File: config.mk
export PLATFORM = ihp-sg13g2
export DESIGN_NAME = alu_ctrl_stage
export DESIGN_NICKNAME = d
export VERILOG_FILES = /design/src/rtl/alu_ctrl_stage.sv
export SDC_FILE = /design/constraint.sdc
export NUM_CORES = 1
export LEC_CHECK = 0
export ABC_AREA = 1
export BUFFER_PORTS_ARGS = -buffer_cell sg13g2_buf_2
export CAP_MARGIN = 20
export CORE_MARGIN = 20
export CORE_UTILIZATION = 53
export CTS_BUF_LIST = sg13g2_buf_2
export CTS_CLUSTER_DIAMETER = 200
export CTS_CLUSTER_SIZE = 4
export DETAILED_ROUTE_END_ITERATION = 10
export HOLD_SLACK_MARGIN = 0.06
export PLACE_DENSITY = 0.95
export SYNTH_ARGS = -nofsm -noshare
export SYNTH_HDL_FRONTEND = slang
export SYNTH_SLANG_ARGS = --single-unit
File: constraint.sdc
create_clock -name clk -period 10.85 [get_ports clk]
set_clock_uncertainty 0.15 [all_clocks]
set_input_delay 2.17 -clock clk [delete_from_list [all_inputs] [get_ports clk]]
set_output_delay 2.17 -clock clk [all_outputs]
set_load 0.1 [all_outputs]
File: src/rtl/alu_ctrl_stage.sv
// Sequencing stage around the combinational ALU: latch op/operands, hold strobes for a settle window, capture result.
// Optional `ALU_CTRL_DIVZERO_EN: reject DIV with b_in == 0 in IDLE and pulse divzero instead of running the op.
module alu_ctrl_stage #(
  parameter int SETTLE_DEFAULT = 1,
  parameter int SETTLE_MULDIV  = 4
) (
  input  logic        clk,
  input  logic        clr,
  input  logic        start,
  input  logic [4:0]  opcode,
  input  logic [31:0] a_in,
  input  logic [31:0] b_in,
  output logic [31:0] alu_a,
  output logic [31:0] alu_b,
  output logic [13:0] alu_sel,
  input  logic [31:0] alu_chigh,
  input  logic [31:0] alu_clow,
  output logic [31:0] z_high,
  output logic [31:0] z_low,
  output logic        busy,
  output logic        done,
  output logic        illegal,
  output logic        divzero
);

  // state  | meaning
  // IDLE   | waiting for start; alu_sel is zero
  // SETTLE | strobes and operands held; counter runs down to the capture edge
  typedef enum logic {IDLE, SETTLE} state_t;

  localparam logic [3:0] LOAD_DEF = 4'(SETTLE_DEFAULT - 1);
  localparam logic [3:0] LOAD_MD  = 4'(SETTLE_MULDIV - 1);

  state_t      state, state_nx;
  logic [3:0]  cnt;
  logic [13:0] dec_sel;
  logic        dz_hit;
  logic        accept, finish, reject_ill, reject_dz;

  always_comb begin
    dec_sel = '0;
    case (opcode)
      5'b00011: dec_sel = 14'h0001;
      5'b00100: dec_sel = 14'h0002;
      5'b01111: dec_sel = 14'h0004;
      5'b10000: dec_sel = 14'h0008;
      5'b01010: dec_sel = 14'h0010;
      5'b01011: dec_sel = 14'h0020;
      5'b00101: dec_sel = 14'h0040;
      5'b00110: dec_sel = 14'h0080;
      5'b00111: dec_sel = 14'h0100;
      5'b01000: dec_sel = 14'h0200;
      5'b01001: dec_sel = 14'h0400;
      5'b10001: dec_sel = 14'h0800;
      5'b10010: dec_sel = 14'h1000;
      5'b11111: dec_sel = 14'h2000;
      default:  dec_sel = '0;
    endcase
  end

`ifdef ALU_CTRL_DIVZERO_EN
  assign dz_hit = dec_sel[3] && (b_in == 32'd0);
`else
  assign dz_hit = 1'b0;
`endif

  always_ff @(posedge clk or posedge clr) begin
    if (clr) state <= IDLE;
    else     state <= state_nx;
  end

  always_comb begin
    state_nx   = state;
    accept     = 1'b0;
    finish     = 1'b0;
    reject_ill = 1'b0;
    reject_dz  = 1'b0;
    case (state)
      IDLE: begin
        if (start) begin
          if (dec_sel == '0)  reject_ill = 1'b1;
          else if (dz_hit)    reject_dz  = 1'b1;
          else begin
            accept   = 1'b1;
            state_nx = SETTLE;
          end
        end
      end
      SETTLE: begin
        if (cnt == 4'd0) begin
          finish   = 1'b1;
          state_nx = IDLE;
        end
      end
      default: state_nx = IDLE;
    endcase
  end

  assign busy = (state != IDLE);

  always_ff @(posedge clk or posedge clr) begin
    if (clr) begin
      cnt     <= '0;
      alu_a   <= '0;
      alu_b   <= '0;
      alu_sel <= '0;
      z_high  <= '0;
      z_low   <= '0;
      done    <= 1'b0;
      illegal <= 1'b0;
      divzero <= 1'b0;
    end else begin
      done    <= finish;
      illegal <= reject_ill;
      divzero <= reject_dz;
      if (accept) begin
        alu_a   <= a_in;
        alu_b   <= b_in;
        alu_sel <= dec_sel;
        cnt     <= (dec_sel[2] || dec_sel[3]) ? LOAD_MD : LOAD_DEF;
      end else if (finish) begin
        z_high  <= alu_chigh;
        z_low   <= alu_clow;
        alu_sel <= '0;
      end else if (state == SETTLE) begin
        cnt <= cnt - 4'd1;
      end
    end
  end

endmodule

==> results of run 1 <==
[critical path, delay by kind of cell]
kind	cells	cell delay, ns
muxes	1	0.21
and+or+nand+nor	6	0.51
buffers and inverters	7	1.32
[layout make-up]
cell class                 count  area (sq um)
sequential                   149          7300
fill                         835          6230
multi-input combinational    205          3040
timing repair buffer         325          2870
clock buffer                  49           445
inverter                      29           185
clock inverter                11          59.9
tie                            1          7.26
[routing by layer]
metal / share of wire [%] / up-vias / global-route usage, %
Metal2: 53 / 2057 / 24.4
Metal1: - / 2214 / -
Metal5: 0 / - / 0
Metal3: 45 / 83 / 15.3
Metal4: 1.9 / 0 / 0.147
[power by group]
group	internal, mW	switching, mW
combinational	0.301	1.02
sequential	1.08	0.0885
clock	0.0918	0.130
total	1.47	1.24
[final timing paths]
kind | start | endpoint | cells past startpoint
min in group asynchronous | clr | alu_b[17]$_DFFE_PP0P_ | 2
setup reg to reg | busy$_DFF_PP0_ | alu_b[17]$_DFFE_PP0P_ | 10
setup / recovery | opcode[0] | alu_b[17]$_DFFE_PP0P_ | 14
hold reg to reg | alu_sel[11]$_DFFE_PP0P_ | alu_sel[11]$_DFFE_PP0P_ | 2
max in group asynchronous | clr | done$_DFF_PP0_ | 6
hold / removal | alu_sel[11]$_DFFE_PP0P_ | alu_sel[11]$_DFFE_PP0P_ | 2
[through the flow]
stage	hold WS, ns	setup slack (ns)	power [mW]
after global placement	0.136	6.44	2.48
after detailed placement	0.140	6.34	2.50
final	0.151	6.76	2.71
after floorplan	0.129	5.78	2.24
after global routing	0.174	6.63	2.79
after CTS	0.158	6.78	2.72
[state kept, by name, indices dropped and copies added, names as in the netlist]
name	flops
z_high	32
alu_b	32
done	1
cnt	4
illegal	1
busy	1
alu_sel	14
z_low	32
alu_a	32
[synth_stat cells, types with 2 or more instances]
master,number,area (sq um)
nor3_2,2,32.7
nor2_1,8,58.1
nand2_1,11,79.8
mux2_1,128,2320
nand3b_1,2,25.4
nor2_2,6,65.3
nor2b_1,2,18.1
inv_1,20,109
inv_2,6,43.5
nand2_2,7,76.2
inv_4,3,32.7
buf_16,8,363
o21ai_1,16,145
dfrbpq_1,149,7300
buf_2,5,45.4
a22oi_1,2,21.7
buf_4,5,72.6
nand3_1,15,136
[cell families (layout without fill, tap and decap cells)]
family	after synthesis	count (layout)	share of synthesized area, %
flops	149	149	66.2
other cells	1	1	0.0658
xor+xnor	1	1	0.132
simple gates	57	57	4.82
compound gates	19	19	1.60
buf+inv	48	414	6.11
mux	128	128	21.1
==> flow_results.xml, run 1 <==
<?xml version="1.0" encoding="UTF-8"?>
<metrics>
  <group name="worst_setup_path">
    <metric name="worstSetupPathType" unit="">input pin to register</metric>
    <metric name="data_required_time_at_the_worst_endpoint" unit="ns">11.00</metric>
    <metric name="path_common_cell" unit="">buf_1</metric>
    <metric name="critical_path.endpoint_type" unit="">register</metric>
    <metric name="worst_setup_path_start_kind" unit="">input pin</metric>
    <metric name="critical-path-max-stage-delay" unit="ns">0.26</metric>
    <metric name="critPathArrivalTime" unit="ns">4.24</metric>
    <metric name="crit_slowest_cell" unit="">buf_1</metric>
    <metric name="r2r_setup_slack" unit="ns">8.71</metric>
    <metric name="path_max_fanout" unit="">8</metric>
    <metric name="path_cells" unit="">buf_2 &gt; nand2_2 &gt; inv_2 &gt; nand2_2 &gt; nand2_1 &gt; nor2_1 &gt; nand3_1 &gt; nand2_2 &gt; buf_1 &gt; buf_1 &gt; buf_1 &gt; buf_1 &gt; buf_1 &gt; mux2_1</metric>
  </group>
  <group name="sta">
    <metric name="drv_slew" unit="">0</metric>
    <metric name="fin_crit_sh" unit="%">37.7</metric>
    <metric name="setup-violations-final" unit="">0</metric>
    <metric name="post-route-min-period" unit="ns">4.09</metric>
    <metric name="worst_slew_pin_slew" unit="ns">0.232</metric>
    <metric name="pins_over_their_fanout_limit" unit="">1</metric>
    <metric name="finalHoldViolCount" unit="">0</metric>
    <metric name="fin_tns_setup" unit="ns">0</metric>
    <metric name="fmax" unit="MHz">245</metric>
    <metric name="slew_headroom" unit="%">90.8</metric>
    <metric name="rsz_0062_raised_after_global_routing" unit="">false</metric>
  </group>
  <group name="synthesis">
    <metric name="synthDistinctLibCells" unit="">26</metric>
    <metric name="synthesis.area_per_instance" unit="sq um">27.4</metric>
    <metric name="syn_nets" unit="">539</metric>
    <metric name="yosysWarningCount" unit="">1</metric>
    <metric name="ys_dominant_reg_cell" unit="">dfrbpq_1</metric>
    <metric name="postSynthRegisterBits" unit="">149</metric>
    <metric name="synthesis.instances" unit="">403</metric>
    <metric name="synth_sequential_area_ratio" unit="%">66.2</metric>
    <metric name="netlist_area" unit="sq um">11000</metric>
  </group>
  <group name="layout">
    <metric name="finish.net_count" unit="">896</metric>
    <metric name="finish.cell_count_without_fillers" unit="">769</metric>
    <metric name="utilization" unit="%">69.1</metric>
    <metric name="mostFrequentLayoutCell" unit="">buf_2</metric>
    <metric name="antenna-diode-count" unit="">0</metric>
    <metric name="final_layout_size_suffix_gt1_share" unit="%">46.0</metric>
    <metric name="syn_to_final_growth" unit="%">26.2</metric>
    <metric name="most-common-layout-cells" unit="">329 x buf_2, 149 x dfrbpq_1, 128 x mux2_1</metric>
    <metric name="design_area" unit="sq um">13900</metric>
  </group>
  <group name="clock_tree">
    <metric name="worstSkewPairLatency" unit="ns">0.41</metric>
    <metric name="clock_tree_from_tritoncts" unit="">built</metric>
    <metric name="number_of_cells_upsized_or_downsized_after_cts" unit="">0</metric>
    <metric name="clk_pin_slew_worst_paths" unit="ns">0.06</metric>
    <metric name="htreeDepth" unit="">5</metric>
    <metric name="cts.sink_count" unit="">149</metric>
    <metric name="ctsLongestPathBuffers" unit="">3</metric>
    <metric name="root_buffer" unit="">buf_2</metric>
    <metric name="cts_buffers" unit="">49</metric>
    <metric name="cts_hold_buf" unit="">0</metric>
    <metric name="postCtsSetupRepairBufs" unit="">0</metric>
  </group>
  <group name="route">
    <metric name="metal3_wirelength" unit="mm">11.3</metric>
    <metric name="wire_per_inst" unit="um">32.7</metric>
    <metric name="drc" unit="">0</metric>
    <metric name="first_iter_violations" unit="">198</metric>
    <metric name="wl_metal4" unit="um">474</metric>
    <metric name="route.antenna.remaining_nets" unit="">0</metric>
    <metric name="drt-metal2-wl" unit="mm">13.3</metric>
    <metric name="route.vias.total" unit="">4354</metric>
    <metric name="drt-total-wl" unit="mm">25.1</metric>
    <metric name="post_dr_vias_cell" unit="">5.66</metric>
    <metric name="dr.pass1.iters" unit="">4</metric>
  </group>
  <group name="worst_hold_path">
    <metric name="min-delay-path-class" unit="">register to register</metric>
  </group>
  <group name="floorplanning">
    <metric name="dieArea" unit="sq um">33900</metric>
    <metric name="start_util" unit="%">54.7</metric>
    <metric name="die_w" unit="um">184</metric>
    <metric name="die_y" unit="um">184</metric>
    <metric name="fp.coreArea" unit="sq um">20100</metric>
    <metric name="num_tap_cells" unit="">0</metric>
    <metric name="num_io_pins" unit="">282</metric>
    <metric name="placementRows" unit="">37</metric>
  </group>
  <group name="grt">
    <metric name="grt_pass1_wl" unit="mm">36.7</metric>
    <metric name="antenna_found_initial" unit="">0</metric>
    <metric name="grt_overflow_total" unit="">0</metric>
    <metric name="globalRouteTotalUtil" unit="%">9.69</metric>
    <metric name="grt_start_max_net_pins" unit="">17</metric>
    <metric name="first_global_vias" unit="">4730</metric>
  </group>
  <group name="placed_design">
    <metric name="routabilityCongestion" unit="">0.616</metric>
    <metric name="dp.final_hpwl" unit="mm">20.9</metric>
    <metric name="place_inst" unit="">709</metric>
    <metric name="placed_cell_area" unit="sq um">13400</metric>
    <metric name="place.port_buffers" unit="">280</metric>
  </group>
  <group name="flow_run">
    <metric name="max_capacitance_violation_total" unit="">0</metric>
  </group>
  <group name="power_and_ir_drop">
    <metric name="leakage" unit="nW">507</metric>
    <metric name="cellPowerDensity" unit="nW/um^2">195</metric>
    <metric name="worst_ir_drop_on_vdd" unit="mV">2.75</metric>
  </group>
  <group name="outcome">
    <metric name="run_status" unit="">complete, but fails checks</metric>
    <metric name="violations" unit="">max-fanout violations</metric>
  </group>
</metrics>
(Power assumes the default switching activity.)
==> run 2, diff against run 1 <==
Settings changed: CORE_UTILIZATION 53 to 50, PLACE_DENSITY 0.95 to 0.94.
Clock period 10.85 ns to 3.89 ns, I/O delays scaled along.
==> flow_results.xml, run 2 (synthesis gave the netlist of run 1 again) <==
<?xml version="1.0" encoding="UTF-8"?>
<metrics>
  <group name="route">
    <metric name="metal3_wirelength" unit="mm">11.6</metric>
    <metric name="wire_per_inst" unit="um">32.1</metric>
    <metric name="first_iter_violations" unit="">196</metric>
    <metric name="wl_metal4" unit="um">210</metric>
    <metric name="post_dr_vias_cell" unit="">5.49</metric>
    <metric name="drt-metal2-wl" unit="mm">13.0</metric>
    <metric name="drt-total-wl" unit="mm">24.7</metric>
    <metric name="route.antenna.remaining_nets" unit="">0</metric>
    <metric name="drc" unit="">0</metric>
    <metric name="route.vias.total" unit="">4236</metric>
    <metric name="dr.pass1.iters" unit="">4</metric>
  </group>
  <group name="floorplanning">
    <metric name="start_util" unit="%">51.7</metric>
    <metric name="fp.coreArea" unit="sq um">21300</metric>
    <metric name="num_tap_cells" unit="">0</metric>
    <metric name="dieArea" unit="sq um">35500</metric>
    <metric name="die_y" unit="um">188</metric>
    <metric name="num_io_pins" unit="">282</metric>
    <metric name="placementRows" unit="">38</metric>
    <metric name="die_w" unit="um">188</metric>
  </group>
  <group name="power_and_ir_drop">
    <metric name="total_power" unit="mW">7.54</metric>
    <metric name="leakage" unit="nW">572</metric>
    <metric name="cellPowerDensity" unit="nW/um^2">542</metric>
    <metric name="worst_ir_drop_on_vdd" unit="mV">4.06</metric>
  </group>
  <group name="worst_setup_path">
    <metric name="path_cells" unit="">buf_2 &gt; nand2_2 &gt; inv_2 &gt; nand2_2 &gt; nand2_1 &gt; nor2_1 &gt; nand3_1 &gt; nand2_2 &gt; buf_2 &gt; buf_1 &gt; buf_1 &gt; mux2_1</metric>
    <metric name="worstSetupPathType" unit="">input pin to register</metric>
    <metric name="crit_slowest_cell" unit="">buf_1</metric>
    <metric name="critical_path.endpoint_type" unit="">register</metric>
    <metric name="critPathArrivalTime" unit="ns">2.36</metric>
    <metric name="path_max_fanout" unit="">8</metric>
    <metric name="critical-path-max-stage-delay" unit="ns">0.25</metric>
    <metric name="worst_setup_path_start_kind" unit="">input pin</metric>
    <metric name="path_common_cell" unit="">nand2_2</metric>
    <metric name="data_required_time_at_the_worst_endpoint" unit="ns">4.04</metric>
  </group>
  <group name="sta">
    <metric name="slew_headroom" unit="%">90.2</metric>
    <metric name="fmax" unit="MHz">453</metric>
    <metric name="rsz_0062_raised_after_global_routing" unit="">false</metric>
    <metric name="pins_over_their_fanout_limit" unit="">1</metric>
    <metric name="fin_tns_setup" unit="ns">0</metric>
    <metric name="fin_crit_sh" unit="%">56.8</metric>
    <metric name="timing.final.ws_setup" unit="ns">1.68</metric>
    <metric name="setup-violations-final" unit="">0</metric>
    <metric name="finalHoldViolCount" unit="">0</metric>
    <metric name="worst_slew_pin_slew" unit="ns">0.246</metric>
    <metric name="drv_slew" unit="">0</metric>
    <metric name="post-route-min-period" unit="ns">2.21</metric>
  </group>
  <group name="grt">
    <metric name="globalRouteTotalUtil" unit="%">9.07</metric>
    <metric name="antenna_found_initial" unit="">0</metric>
    <metric name="grt_start_max_net_pins" unit="">17</metric>
    <metric name="first_global_vias" unit="">4729</metric>
    <metric name="grt_pass1_wl" unit="mm">36.3</metric>
    <metric name="grt_overflow_total" unit="">0</metric>
  </group>
  <group name="layout">
    <metric name="mostFrequentLayoutCell" unit="">buf_2</metric>
    <metric name="final_layout_size_suffix_gt1_share" unit="%">46.2</metric>
    <metric name="design_area" unit="sq um">13900</metric>
    <metric name="most-common-layout-cells" unit="">331 x buf_2, 149 x dfrbpq_1, 128 x mux2_1</metric>
    <metric name="finish.net_count" unit="">898</metric>
    <metric name="syn_to_final_growth" unit="%">26.3</metric>
    <metric name="finish.cell_count_without_fillers" unit="">771</metric>
    <metric name="antenna-diode-count" unit="">0</metric>
  </group>
  <group name="clock_tree">
    <metric name="number_of_cells_upsized_or_downsized_after_cts" unit="">0</metric>
    <metric name="cts_hold_buf" unit="">0</metric>
    <metric name="worstSkewPairLatency" unit="ns">0.41</metric>
    <metric name="htreeDepth" unit="">5</metric>
    <metric name="postCtsSetupRepairBufs" unit="">0</metric>
    <metric name="ctsLongestPathBuffers" unit="">3</metric>
    <metric name="clk_pin_slew_worst_paths" unit="ns">0.05</metric>
    <metric name="cts_buffers" unit="">49</metric>
    <metric name="cts.sink_count" unit="">149</metric>
    <metric name="root_buffer" unit="">buf_2</metric>
    <metric name="clock_tree_from_tritoncts" unit="">built</metric>
  </group>
  <group name="outcome">
    <metric name="run_status" unit="">complete, but fails checks</metric>
    <metric name="violations" unit="">max-fanout violations</metric>
  </group>
  <group name="placed_design">
    <metric name="routabilityCongestion" unit="">0.625</metric>
    <metric name="place.port_buffers" unit="">280</metric>
    <metric name="dp.final_hpwl" unit="mm">20.4</metric>
    <metric name="placed_cell_area" unit="sq um">13400</metric>
    <metric name="pre_cts_slack" unit="ns">1.26</metric>
    <metric name="place_inst" unit="">711</metric>
  </group>
  <group name="worst_hold_path">
    <metric name="min-delay-path-class" unit="">register to register</metric>
  </group>
  <group name="flow_run">
    <metric name="max_capacitance_violation_total" unit="">0</metric>
  </group>
</metrics>
-- run 2: per-stage QoR --
step	hold WS [ns]	util, %
after floorplan	0.129	-
after global placement	0.137	63.0
after detailed placement	0.143	63.0
after CTS	0.159	65.4
after global routing	0.179	65.4
final	0.153	65.4
-- run 2: final timing paths --
| path | startpoint | slack, ns | endpoint | cells after the start |
|---|---|---|---|---|
| hold reg to reg | alu_sel[6]$_DFFE_PP0P_ | 0.15 | alu_sel[6]$_DFFE_PP0P_ | 2 |
| hold / removal | alu_sel[6]$_DFFE_PP0P_ | 0.15 | alu_sel[6]$_DFFE_PP0P_ | 2 |
| setup / recovery | opcode[0] | 1.68 | alu_b[6]$_DFFE_PP0P_ | 12 |
| max in group asynchronous | clr | 2.11 | z_high[17]$_DFFE_PP0P_ | 6 |
| setup reg to reg | cnt[0]$_DFFE_PP0P_ | 1.96 | z_low[22]$_DFFE_PP0P_ | 9 |
| min in group asynchronous | clr | 0.57 | z_low[29]$_DFFE_PP0P_ | 2 |
-- run 2: area by class of cell --
class / instances / area (sq um)
Clock buffer: 49 / 445
Clock inverter: 11 / 59.9
Fill cell: 948 / 7380
Inverter: 29 / 185
Multi-Input combinational cell: 205 / 3040
Sequential cell: 149 / 7300
Tie cell: 1 / 7.26
Timing Repair Buffer: 327 / 2880
-- run 2: critical path, delay by kind of cell --
family        cells  cell delay (ns)
simple gates      6             0.59
mux               1             0.21
buf+inv           5             0.77
-- run 2: report_power, final --
| part | switching (mW) | internal [mW] |
|---|---|---|
| Combinational | 2.83 | 0.840 |
| Sequential | 0.247 | 3.01 |
| Clock | 0.360 | 0.256 |
-- run 2: metal layers --
metal	share of wire, %	global-route usage [%]
Metal2	52	22.0
Metal3	47	15.0
Metal4	0.85	0
Metal5	0.012	0
==> run 3, diff against run 2 <==
Settings changed: CORE_UTILIZATION 50 to 45, PLACE_DENSITY 0.94 to 0.9.
Clock period 3.89 ns to 2 ns, I/O delays scaled along.
==> flow_results.xml, run 3 (synthesis gave the netlist of run 1 again) <==
<?xml version="1.0" encoding="UTF-8"?>
<metrics>
  <group name="route">
    <metric name="route.vias.total" unit="">4954</metric>
    <metric name="drc" unit="">0</metric>
    <metric name="drt-total-wl" unit="mm">30.4</metric>
    <metric name="drt-metal2-wl" unit="mm">16.3</metric>
    <metric name="wire_per_inst" unit="um">33.3</metric>
    <metric name="first_iter_violations" unit="">296</metric>
    <metric name="wl_metal4" unit="um">991</metric>
    <metric name="dr.pass1.iters" unit="">4</metric>
    <metric name="metal3_wirelength" unit="mm">13.1</metric>
    <metric name="post_dr_vias_cell" unit="">5.43</metric>
    <metric name="route.antenna.remaining_nets" unit="">0</metric>
  </group>
  <group name="clock_tree">
    <metric name="ctsLongestPathBuffers" unit="">3</metric>
    <metric name="clk_pin_slew_worst_paths" unit="ns">0.06</metric>
    <metric name="htreeDepth" unit="">5</metric>
    <metric name="worstSkewPairLatency" unit="ns">0.44</metric>
    <metric name="postCtsSetupRepairBufs" unit="">0</metric>
    <metric name="root_buffer" unit="">buf_2</metric>
    <metric name="clock_tree_from_tritoncts" unit="">built</metric>
    <metric name="cts.sink_count" unit="">149</metric>
    <metric name="cts_buffers" unit="">49</metric>
  </group>
  <group name="sta">
    <metric name="drv_slew" unit="">0</metric>
    <metric name="fin_tns_setup" unit="ns">0</metric>
    <metric name="setup-violations-final" unit="">0</metric>
    <metric name="rsz_0062_raised_after_global_routing" unit="">false</metric>
    <metric name="fmax" unit="MHz">524</metric>
    <metric name="whs" unit="ns">0.122</metric>
    <metric name="fin_crit_sh" unit="%">95.3</metric>
    <metric name="slew_headroom" unit="%">87.7</metric>
    <metric name="post-route-min-period" unit="ns">1.91</metric>
    <metric name="finalHoldViolCount" unit="">0</metric>
    <metric name="timing.final.ws_setup" unit="ns">0.0932</metric>
    <metric name="worst_slew_pin_slew" unit="ns">0.310</metric>
    <metric name="pins_over_their_fanout_limit" unit="">1</metric>
  </group>
  <group name="placed_design">
    <metric name="place_inst" unit="">718</metric>
    <metric name="routabilityCongestion" unit="">0.608</metric>
    <metric name="placed_cell_area" unit="sq um">13600</metric>
    <metric name="dp.final_hpwl" unit="mm">20.2</metric>
    <metric name="place.port_buffers" unit="">280</metric>
    <metric name="pre_cts_slack" unit="ns">0.0752</metric>
  </group>
  <group name="floorplanning">
    <metric name="die_y" unit="um">197</metric>
    <metric name="fp.coreArea" unit="sq um">23600</metric>
    <metric name="dieArea" unit="sq um">38600</metric>
    <metric name="num_tap_cells" unit="">0</metric>
    <metric name="die_w" unit="um">197</metric>
    <metric name="num_io_pins" unit="">282</metric>
    <metric name="placementRows" unit="">40</metric>
    <metric name="start_util" unit="%">46.7</metric>
  </group>
  <group name="worst_setup_path">
    <metric name="path_max_fanout" unit="">8</metric>
    <metric name="worst_r2r_path_depth" unit="">7</metric>
    <metric name="data_required_time_at_the_worst_endpoint" unit="ns">2.16</metric>
    <metric name="timing.rr.end" unit="">z_low[5]$_DFFE_PP0P_</metric>
    <metric name="worst_setup_path_start_kind" unit="">input pin</metric>
    <metric name="worstSetupPathType" unit="">input pin to register</metric>
    <metric name="critical_path.endpoint_type" unit="">register</metric>
    <metric name="critPathArrivalTime" unit="ns">2.07</metric>
    <metric name="regToRegStartpoint" unit="">cnt[0]$_DFFE_PP0P_</metric>
    <metric name="r2r_setup_slack" unit="ns">0.42</metric>
  </group>
  <group name="grt">
    <metric name="grt_start_max_net_pins" unit="">17</metric>
    <metric name="globalRouteTotalUtil" unit="%">10.4</metric>
    <metric name="antenna_found_initial" unit="">0</metric>
    <metric name="grt_pass1_wl" unit="mm">44.1</metric>
    <metric name="first_global_vias" unit="">5443</metric>
    <metric name="grt_overflow_total" unit="">0</metric>
  </group>
  <group name="layout">
    <metric name="finish.net_count" unit="">1040</metric>
    <metric name="finish.cell_count_without_fillers" unit="">913</metric>
    <metric name="most-common-layout-cells" unit="">332 x buf_2, 149 x dfrbpq_1, 135 x dlygate4sd3_1</metric>
    <metric name="syn_to_final_growth" unit="%">47.5</metric>
    <metric name="final_layout_size_suffix_gt1_share" unit="%">40.0</metric>
    <metric name="mostFrequentLayoutCell" unit="">buf_2</metric>
    <metric name="utilization" unit="%">69.0</metric>
    <metric name="design_area" unit="sq um">16300</metric>
    <metric name="antenna-diode-count" unit="">0</metric>
  </group>
  <group name="power_and_ir_drop">
    <metric name="total_power" unit="mW">15.0</metric>
    <metric name="leakage" unit="nW">629</metric>
    <metric name="cellPowerDensity" unit="nW/um^2">922</metric>
    <metric name="worst_ir_drop_on_vdd" unit="mV">8.64</metric>
  </group>
  <group name="flow_run">
    <metric name="max_capacitance_violation_total" unit="">0</metric>
  </group>
  <group name="outcome">
    <metric name="run_status" unit="">complete, but fails checks</metric>
    <metric name="violations" unit="">max-fanout violations</metric>
  </group>
  <group name="worst_hold_path">
    <metric name="min-delay-path-class" unit="">input pin to asynchronous set/reset pin</metric>
  </group>
</metrics>
run 3: changes by cell type in the layout (fill, tap and decap cells not counted):
cell | previous run | this run
buf_2 | 331 | 332
dlygate4sd3_1 | 0 | 135
buf_4 | 0 | 4
buf_8 | 0 | 3
buf_1 | 45 | 44
inv_4 | 3 | 4
inv_1 | 31 | 30
run 3: how the worst max path moves through the flow:
stage / to / slack [ns] / start
global route: alu_b[25]$_DFFE_PP0P_ / 0.06 / opcode[1]
CTS: alu_b[25]$_DFFE_PP0P_ / 0.17 / opcode[0]
floorplan: z_high[0]$_DFFE_PP0P_ / 0.55 / busy$_DFF_PP0_
global placement: alu_b[3]$_DFFE_PP0P_ / 0.34 / opcode[1]
detailed placement: alu_b[25]$_DFFE_PP0P_ / 0.08 / opcode[1]
finish: alu_b[25]$_DFFE_PP0P_ / 0.09 / opcode[1]
run 3: power breakdown:
part	switching, mW	internal, mW	total, mW
clock	0.719	0.499	1.22
sequential	0.495	5.85	6.35
combinational	5.62	1.80	7.42
run 3: metal layers:
layer,up-vias,track usage (%),part of all wire (%)
Metal5,-,0,0
Metal4,0,0.732,3.3
Metal3,112,15.8,43
Metal2,2334,26.3,54
Metal1,2508,-,-
run 3: layout make-up:
cell class | instances | area, sq um
fill | 931 | 7320
inverter | 29 | 191
multi-input combinational | 205 | 3040
tie | 1 | 7.26
clock buffer | 49 | 445
timing repair buffer | 469 | 5220
clock inverter | 11 | 59.9
sequential | 149 | 7300
run 3: repair_timing:
| action | in CTS | in global routing |
|---|---|---|
| resized for setup | 0 | 0 |
| endpoints found under the hold margin | 135 | 0 |
| hold buffers | 135 | 0 |
run 3: worst max-delay path: stages:
cell,delay [ns]
dlygate4sd3_1,0.38
buf_2,0.13
nand2_2,0.06
inv_2,0.04
nand2_2,0.03
nand2_1,0.05
nor2_1,0.07
nand3_1,0.11
nand2_2,0.13
buf_8,0.12
buf_4,0.11
buf_1,0.22
mux2_1,0.22
